### src/rtl/eq_menu_pkg.sv
// Shared types for the equaliser front-panel controller: FSM states, menu items
// and a small helper for write-port decoding.
package eq_menu_pkg;

  typedef enum logic [3:0] {
    ST_INIT       = 4'd0,
    ST_IDLE       = 4'd1,
    ST_MENU       = 4'd2,
    ST_BAND_SEL   = 4'd3,
    ST_SET_GAIN   = 4'd4,
    ST_WRITE1     = 4'd5,
    ST_SET_OFFSET = 4'd6,
    ST_PRESET_SEL = 4'd7,
    ST_WRITE_ALL  = 4'd8,
    ST_RESET_DSP  = 4'd9
  } state_e;

  typedef enum logic [2:0] {
    M_EQ     = 3'd0,
    M_OFFSET = 3'd1,
    M_LOAD   = 3'd2,
    M_SAVE   = 3'd3,
    M_RESET  = 3'd4
  } menu_e;

  localparam int MENU_N = 5;

  function automatic logic is_write(state_e s);
    return (s == ST_WRITE1) || (s == ST_WRITE_ALL);
  endfunction

endpackage

### src/rtl/key_event.sv
// Rising-edge event generator for one debounced key, with optional auto-repeat
// after REPEAT_DLY cycles of hold and every REPEAT_PER cycles thereafter.
module key_event #(
  parameter bit REPEAT_EN  = 1'b0,
  parameter int REPEAT_DLY = 5000000,
  parameter int REPEAT_PER = 1000000
) (
  input  logic i_clk,
  input  logic i_rst,
  input  logic i_level,
  output logic o_evt
);

  logic prev;
  logic rise;

  assign rise = i_level & ~prev;

  always_ff @(posedge i_clk) begin
    if (i_rst) prev <= 1'b0;
    else       prev <= i_level;
  end

  generate
    if (REPEAT_EN) begin : g_rep
      localparam int CNT_MAX = (REPEAT_DLY > REPEAT_PER) ? REPEAT_DLY : REPEAT_PER;
      localparam int CNT_W   = $clog2(CNT_MAX + 1);

      // Down-counter reaches zero exactly on each repeat slot while held.
      logic [CNT_W-1:0] cnt;
      logic             hit;

      assign hit = i_level & prev & (cnt == '0);

      always_ff @(posedge i_clk) begin
        if (i_rst)                     cnt <= '0;
        else if (rise)                 cnt <= CNT_W'(REPEAT_DLY - 1);
        else if (hit)                  cnt <= CNT_W'(REPEAT_PER - 1);
        else if (i_level && cnt != '0) cnt <= cnt - CNT_W'(1);
      end

      assign o_evt = rise | hit;
    end else begin : g_norep
      assign o_evt = rise;
    end
  endgenerate

endmodule

### src/rtl/eq_menu_ctrl.sv
// Equaliser front-panel controller: key events, menu/band/gain/offset/preset FSM
// and a valid/ready gain write port towards the DSP.
module eq_menu_ctrl
  import eq_menu_pkg::*;
#(
  parameter int N_BAND     = 7,
  parameter int GAIN_W     = 16,
  parameter int GAIN_MAX   = 12,
  parameter int GAIN_MIN   = -12,
  parameter int N_OFFSET   = 4,
  parameter int N_PRESET   = 4,
  parameter int REPEAT_DLY = 5000000,
  parameter int REPEAT_PER = 1000000
) (
  input  logic                          i_clk,
  input  logic                          i_rst,
  input  logic                          i_select,
  input  logic                          i_back,
  input  logic                          i_up,
  input  logic                          i_down,
  input  logic                          i_init_done,
  output logic                          o_init_start,
  output logic [3:0]                    o_state,
  output logic [2:0]                    o_menu_sel,
  output logic [$clog2(N_BAND)-1:0]     o_band,
  output logic [GAIN_W-1:0]             o_gain,
  output logic [$clog2(N_OFFSET)-1:0]   o_offset,
  output logic [$clog2(N_PRESET)-1:0]   o_preset,
  output logic                          o_dsp_reset,
  output logic                          o_wr_valid,
  output logic [$clog2(N_BAND)-1:0]     o_wr_band,
  output logic [GAIN_W-1:0]             o_wr_gain,
  input  logic                          i_wr_ready
);

  localparam int BAND_W = $clog2(N_BAND);
  localparam int OFF_W  = $clog2(N_OFFSET);
  localparam int PRE_W  = $clog2(N_PRESET);

  localparam logic signed [GAIN_W-1:0] GMAX = GAIN_W'(GAIN_MAX);
  localparam logic signed [GAIN_W-1:0] GMIN = GAIN_W'(GAIN_MIN);
  localparam logic [BAND_W-1:0] BAND_LAST = BAND_W'(N_BAND - 1);
  localparam logic [OFF_W-1:0]  OFF_LAST  = OFF_W'(N_OFFSET - 1);
  localparam logic [PRE_W-1:0]  PRE_LAST  = PRE_W'(N_PRESET - 1);
  localparam menu_e             MENU_LAST = menu_e'(MENU_N - 1);

  // Key order: 0 back, 1 select, 2 up, 3 down; only up/down auto-repeat.
  logic [3:0] key_lvl, key_evt;
  assign key_lvl = {i_down, i_up, i_select, i_back};

  generate
    for (genvar k = 0; k < 4; k++) begin : g_key
      key_event #(
        .REPEAT_EN  (k >= 2),
        .REPEAT_DLY (REPEAT_DLY),
        .REPEAT_PER (REPEAT_PER)
      ) u_key (
        .i_clk   (i_clk),
        .i_rst   (i_rst),
        .i_level (key_lvl[k]),
        .o_evt   (key_evt[k])
      );
    end
  endgenerate

  logic e_back, e_sel, e_up, e_dn;
  assign e_back = key_evt[0];
  assign e_sel  = key_evt[1] & ~key_evt[0];
  assign e_up   = key_evt[2] & ~|key_evt[1:0];
  assign e_dn   = key_evt[3] & ~|key_evt[2:0];

  state_e                                   state, state_d;
  menu_e                                    menu_sel, menu_d;
  logic [BAND_W-1:0]                        band, band_d, wr_idx, idx_d;
  logic [OFF_W-1:0]                         offset, off_d;
  logic [PRE_W-1:0]                         preset, pre_d;
  logic [N_BAND-1:0][GAIN_W-1:0]            gains, gains_d;
  logic [N_PRESET-1:0][N_BAND-1:0][GAIN_W-1:0] presets, presets_d;

  always_ff @(posedge i_clk) begin
    if (i_rst) begin
      state    <= ST_INIT;
      menu_sel <= M_EQ;
      band     <= '0;
      wr_idx   <= '0;
      offset   <= '0;
      preset   <= '0;
      gains    <= '0;
      presets  <= '0;
    end else begin
      state    <= state_d;
      menu_sel <= menu_d;
      band     <= band_d;
      wr_idx   <= idx_d;
      offset   <= off_d;
      preset   <= pre_d;
      gains    <= gains_d;
      presets  <= presets_d;
    end
  end

  always_comb begin
    state_d   = state;
    menu_d    = menu_sel;
    band_d    = band;
    idx_d     = wr_idx;
    off_d     = offset;
    pre_d     = preset;
    gains_d   = gains;
    presets_d = presets;
    case (state)
      ST_INIT: if (i_init_done) state_d = ST_IDLE;
      ST_IDLE: begin
        if (e_sel) begin
          state_d = ST_MENU;
          menu_d  = M_EQ;
        end
      end
      ST_MENU: begin
        if (e_back) state_d = ST_IDLE;
        else if (e_sel) begin
          case (menu_sel)
            M_EQ: begin
              state_d = ST_BAND_SEL;
              band_d  = '0;
            end
            M_OFFSET:       state_d = ST_SET_OFFSET;
            M_LOAD, M_SAVE: state_d = ST_PRESET_SEL;
            M_RESET: begin
              // Clear on entry so gains/offset read zero during the pulse cycle.
              state_d = ST_RESET_DSP;
              gains_d = '0;
              off_d   = '0;
            end
            default: ;
          endcase
        end
        else if (e_up) menu_d = (menu_sel == MENU_LAST) ? M_EQ : menu_e'(menu_sel + 3'd1);
        else if (e_dn) menu_d = (menu_sel == M_EQ) ? MENU_LAST : menu_e'(menu_sel - 3'd1);
      end
      ST_BAND_SEL: begin
        if (e_back)     state_d = ST_MENU;
        else if (e_sel) state_d = ST_SET_GAIN;
        else if (e_up && band != BAND_LAST) band_d = band + BAND_W'(1);
        else if (e_dn && band != '0)        band_d = band - BAND_W'(1);
      end
      ST_SET_GAIN: begin
        if (e_back || e_sel) state_d = ST_WRITE1;
        else if (e_up && $signed(gains[band]) < GMAX) gains_d[band] = gains[band] + GAIN_W'(1);
        else if (e_dn && $signed(gains[band]) > GMIN) gains_d[band] = gains[band] - GAIN_W'(1);
      end
      ST_WRITE1: if (i_wr_ready) state_d = ST_BAND_SEL;
      ST_SET_OFFSET: begin
        if (e_back || e_sel) state_d = ST_MENU;
        else if (e_up && offset != OFF_LAST) off_d = offset + OFF_W'(1);
        else if (e_dn && offset != '0)       off_d = offset - OFF_W'(1);
      end
      ST_PRESET_SEL: begin
        if (e_back) state_d = ST_MENU;
        else if (e_sel) begin
          if (menu_sel == M_SAVE) begin
            presets_d[preset] = gains;
            state_d           = ST_MENU;
          end else begin
            gains_d = presets[preset];
            idx_d   = '0;
            state_d = ST_WRITE_ALL;
          end
        end
        else if (e_up && preset != PRE_LAST) pre_d = preset + PRE_W'(1);
        else if (e_dn && preset != '0)       pre_d = preset - PRE_W'(1);
      end
      ST_WRITE_ALL: begin
        if (i_wr_ready) begin
          if (wr_idx == BAND_LAST) begin
            state_d = ST_MENU;
            idx_d   = '0;
          end else begin
            idx_d = wr_idx + BAND_W'(1);
          end
        end
      end
      ST_RESET_DSP: state_d = ST_MENU;
      default:      state_d = ST_INIT;
    endcase
  end

  logic [BAND_W-1:0] wb;
  assign wb = (state == ST_WRITE1) ? band : wr_idx;

  assign o_init_start = (state == ST_INIT);
  assign o_state      = state;
  assign o_menu_sel   = menu_sel;
  assign o_band       = band;
  assign o_gain       = gains[band];
  assign o_offset     = offset;
  assign o_preset     = preset;
  assign o_dsp_reset  = (state == ST_RESET_DSP);
  assign o_wr_valid   = is_write(state);
  assign o_wr_band    = wb;
  assign o_wr_gain    = gains[wb];

endmodule

### config.mk
export PLATFORM = asap7
export DESIGN_NAME = eq_menu_ctrl
export DESIGN_NICKNAME = d
export VERILOG_FILES = /design/src/rtl/eq_menu_pkg.sv /design/src/rtl/key_event.sv /design/src/rtl/eq_menu_ctrl.sv
export SDC_FILE = /design/constraint.sdc
export NUM_CORES = 2
export LEC_CHECK = 0
export BUFFER_PORTS_ARGS = -buffer_cell BUFx2_ASAP7_75t_R
export CAP_MARGIN = 20
export CELL_PAD_IN_SITES_DETAIL_PLACEMENT = 0
export CELL_PAD_IN_SITES_GLOBAL_PLACEMENT = 1
export CORE_MARGIN = 2
export CORE_UTILIZATION = 41
export CORNER = TC
export CTS_BUF_LIST = BUFx8_ASAP7_75t_R
export DETAILED_ROUTE_END_ITERATION = 8
export PLACE_DENSITY_LB_ADDON = 0.08
export SLEW_MARGIN = 10
export SYNTH_ARGS = -nofsm -noshare
export SYNTH_HDL_FRONTEND = slang
export SYNTH_HIERARCHICAL = 1
export SYNTH_MINIMUM_KEEP_SIZE = 0
export SYNTH_SLANG_ARGS = --single-unit
### constraint.sdc
# times in ps, capacitances in fF
create_clock -name i_clk -period 520 [get_ports i_clk]
set_input_delay 52 -clock i_clk [delete_from_list [all_inputs] [get_ports i_clk]]
set_output_delay 52 -clock i_clk [all_outputs]
set_load 5 [all_outputs]
==> results.cfg <==
[logic_synthesis]
synth_common_cells = OA211x2 (770), NAND2x1 (762), DFFHQNx1 (627), INVx1 (370), BUFx2 (338)
synth-seq-cells = 627
synth.top_cell.area_share_pct = 35.8
netlist_instances = 4079
most_used_flip_flop_cell_after_synthesis = DFFHQNx1
synth_top_cell_by_area = DFFHQNx1
syn-num-nets = 4088
avgSynthCellArea_um2 = 0.125
ys_types = 55
synth_top_cells_by_area = DFFHQNx1 (36%), OA211x2 (18%), NAND2x1 (13%)
synth.most_common_cell = OA211x2
ys_seq_area_share_pct = 35.8
synth.cell_area_um2 = 510
synth-warning-count = 36
postSynth.asyncResetShare_pct = 0

[setup_path]
critical_path_required_ps = 604
timing.setup.critical_path_class = reg2reg
cp_cell_sequence = BUFx6f, BUFx12f, BUFx6f, NAND2x1, OA21x2, AO32x1, NOR2x2, BUFx3, OR5x1, OR4x1, AO211x2, AND2x4, BUFx10, BUFx3, AOI21x1, AOI221x1
cp_data_arrival_time_ps = 615
worstPathMaxFanout = 21
critical_path.slowest_cell = DFFHQNx2
cp-start-kind = register
cpPeakStageDelay_ps = 59
setup.worst_path.end_class = register
r2r.worst_path.cells = 16
reg2reg_from = o_band[1]$_SDFFE_PP0P_
critPathLaunch = o_band[1]$_SDFFE_PP0P_

[power_and_ir_drop]
irDropWorstVdd_uv = 5400
power_leakage_nw = 602
clockPowerShare_pct = 26.8
power_frac_comb_pct = 37.8
cell_internal_pwr_w = 0.00300
power.density_cell_area_nw_per_um2 = 8370
power.sequential.fraction_pct = 35.4
power.switching_fraction_pct = 34.9
p_switching_w = 0.00161

[grt]
global_route.usage.total_pct = 10.9
grt_pass1_vias = 32700
grt-ovfl-total = 0
grt_pass1_wl_um = 20700
maximum_number_of_pins_on_one_net_before_global_route_repair = 121

[place]
placedInstanceArea_um2 = 521
pre_cts_slack_ps = -13.5
port-buffer-count = 59
post_detail_place_hpwl_um = 9120
finalWeightedCongestion = 0.578
place_inst = 4330

[cells_and_area]
instances_no_fill = 4523
finalNetCount = 4144
multi_input_area_um2 = 283
syn2layout_area_growth_pct = 7.84
final_layout_size_suffix_gt1_share_pct = 42.5
postLayoutCoreUtil_pct = 44.5
fill_cells = 6360
regArea_um2 = 183
layout.cell_area.non_filler_um2 = 550
antennaDiodeCount = 0

[timing]
timing.clock.skew_ps = 9.04
timing.final.setup_violations = 70
tightestPinTransition_ps = 260
unrepaired_setup_endpoints_after_global_routing = yes
setup_ws_ps = -11.1
period_share_pct = 102
max-slew-margin-rel_pct = 18.9
tns_ps = -211
final.min_clock_period_ps = 531
slew_violations = 0
hold_violations = 0
clock.fmax_mhz = 1880

[hold_path]
hold-path-cell-count = 2
holdCritStartpoint = i_down
hold_class = in2reg

[die]
core.rowCount = 130
dieArea_um2 = 1540
floorplan.die.height_um = 39.3
fp.dieW_um = 39.3
core_um2 = 1240
floorplan.initialDensity_pct = 41.3
ios = 60

[cts]
cts_root_buf = BUFx8
clock_h_tree_levels = 3
tritoncts_clock_tree = done
clock_sink_count = 627
worst_skew_pair.late_latency_ps = 99
cts-root-to-sink-buffers = 3
cts_buffers = 82
clkSlewWorstSetupHoldPaths_ps = 15

[route]
dr_total_vias = 38600
route.antenna.remaining_nets = 0
drcViolationCount = 0
wl_m4_um = 1120
wl_um = 14400
drt-m2-wl_um = 6020
via_density = 8.54
wire_per_inst_um = 3.19
drtIter0Drc = 1142
wl_m3_um = 7010
drt_pre_antenna_iters = 5

[status]
failing_checks = setup timing
status = complete, but fails checks

[flow_run]
cap_viol_max_count = 0
## flip-flops by register name, indices dropped and copies added, names as in the netlist
| signal | flops |
|---|---|
| presets | 448 |
| o_state | 4 |
| wr_idx | 3 |
| g_key.u_key/g_rep.cnt | 46 |
| o_menu_sel | 3 |
| o_band | 3 |
| g_key.u_key/prev | 4 |
| o_offset | 2 |
| o_preset | 2 |
| gains | 112 |
## power groups by stage
stage	Clock [W]	Sequential, W	Combinational [W]
floorplan	0	0.00166	0.00120
global placement	0	0.00168	0.00164
detailed placement	0	0.00168	0.00163
CTS	0.00125	0.00163	0.00168
global route	0.00131	0.00163	0.00180
finish	0.00124	0.00163	0.00174
## layout by cell type, fill, tap and decap left out, types with 24 or more instances in the layout
cell      count
AOI21x1      54
BUFx8       103
AO32x1       25
AND3x1       69
DFFHQNx1    621
XNOR2x2      31
OAI21x1      43
AOI221x1     29
OR3x1       105
NAND2x1     756
BUFx6f       68
NOR2x1       30
OA21x2      288
BUFx3       182
INVx1       391
AND2x4       24
OR2x2        47
OA211x2     770
AO21x1      148
AND2x2       77
OR4x1        49
BUFx2        54
AND4x1       25
INVx2        25
## critical path, delay by kind of cell, from the launching register on
family | cells | cell delay [ps]
and+or+nand+nor | 5 | 151
buffers and inverters | 6 | 162
DFF | 1 | 59
AOI/OAI and AO/OA | 5 | 120
## layout make-up
class,instances,share of cell area [%]
multi-input combinational,2697,51.3
sequential,627,33.2
timing repair buffer,341,6.85
clock buffer,103,3.27
inverter,386,3.17
tap,326,1.73
clock inverter,43,0.403
## logic make-up after synthesis
kind of cell	synth area share [%]
DFF	35.8
AOI/OAI and AO/OA	31.6
adders and majority gates	0.0400
buffers and inverters	9.03
xor gates and xnor gates	1.33
and+or+nand+nor	22.2
## repair_timing
action | 4_1_cts | 5_1_grt
resized for setup | 57 | 65
setup buffers | 16 | 13
hold endpoints to repair | 15 | 0
cloned | 4 | 3
pin swaps | 15 | 31
setup endpoints to repair | 116 | 121
hold buffers | 9 | 0
## routing by layer
layer,vias up,track usage (%),part of all wire [%]
M2,22000,26.8,42
M5,0,1.80,1.8
M4,201,2.18,7.8
M3,2019,21.9,49
M1,14400,-,-
M6,0,0,0
M7,-,0,0
## worst paths after layout
path	end	slack [ps]
worst max-delay path	gains[101]$_SDFFE_PP0P_	-11
worst min-delay path	g_key[3].u_key/prev$_SDFF_PP0_	19
worst max register to register	gains[101]$_SDFFE_PP0P_	-11
worst min register to register	g_key[3].u_key/g_rep.cnt[22]$_SDFFE_PP0P_	66
## through the flow
step                      total power, W  hold WS [ps]
final                            0.00461          18.6
after CTS                        0.00456          5.63
after global placement           0.00332          64.1
after detailed placement         0.00331          64.9
after global routing             0.00474          11.4
after floorplan                  0.00286          46.7
No activity file was read; power rests on OpenSTA's default activity.
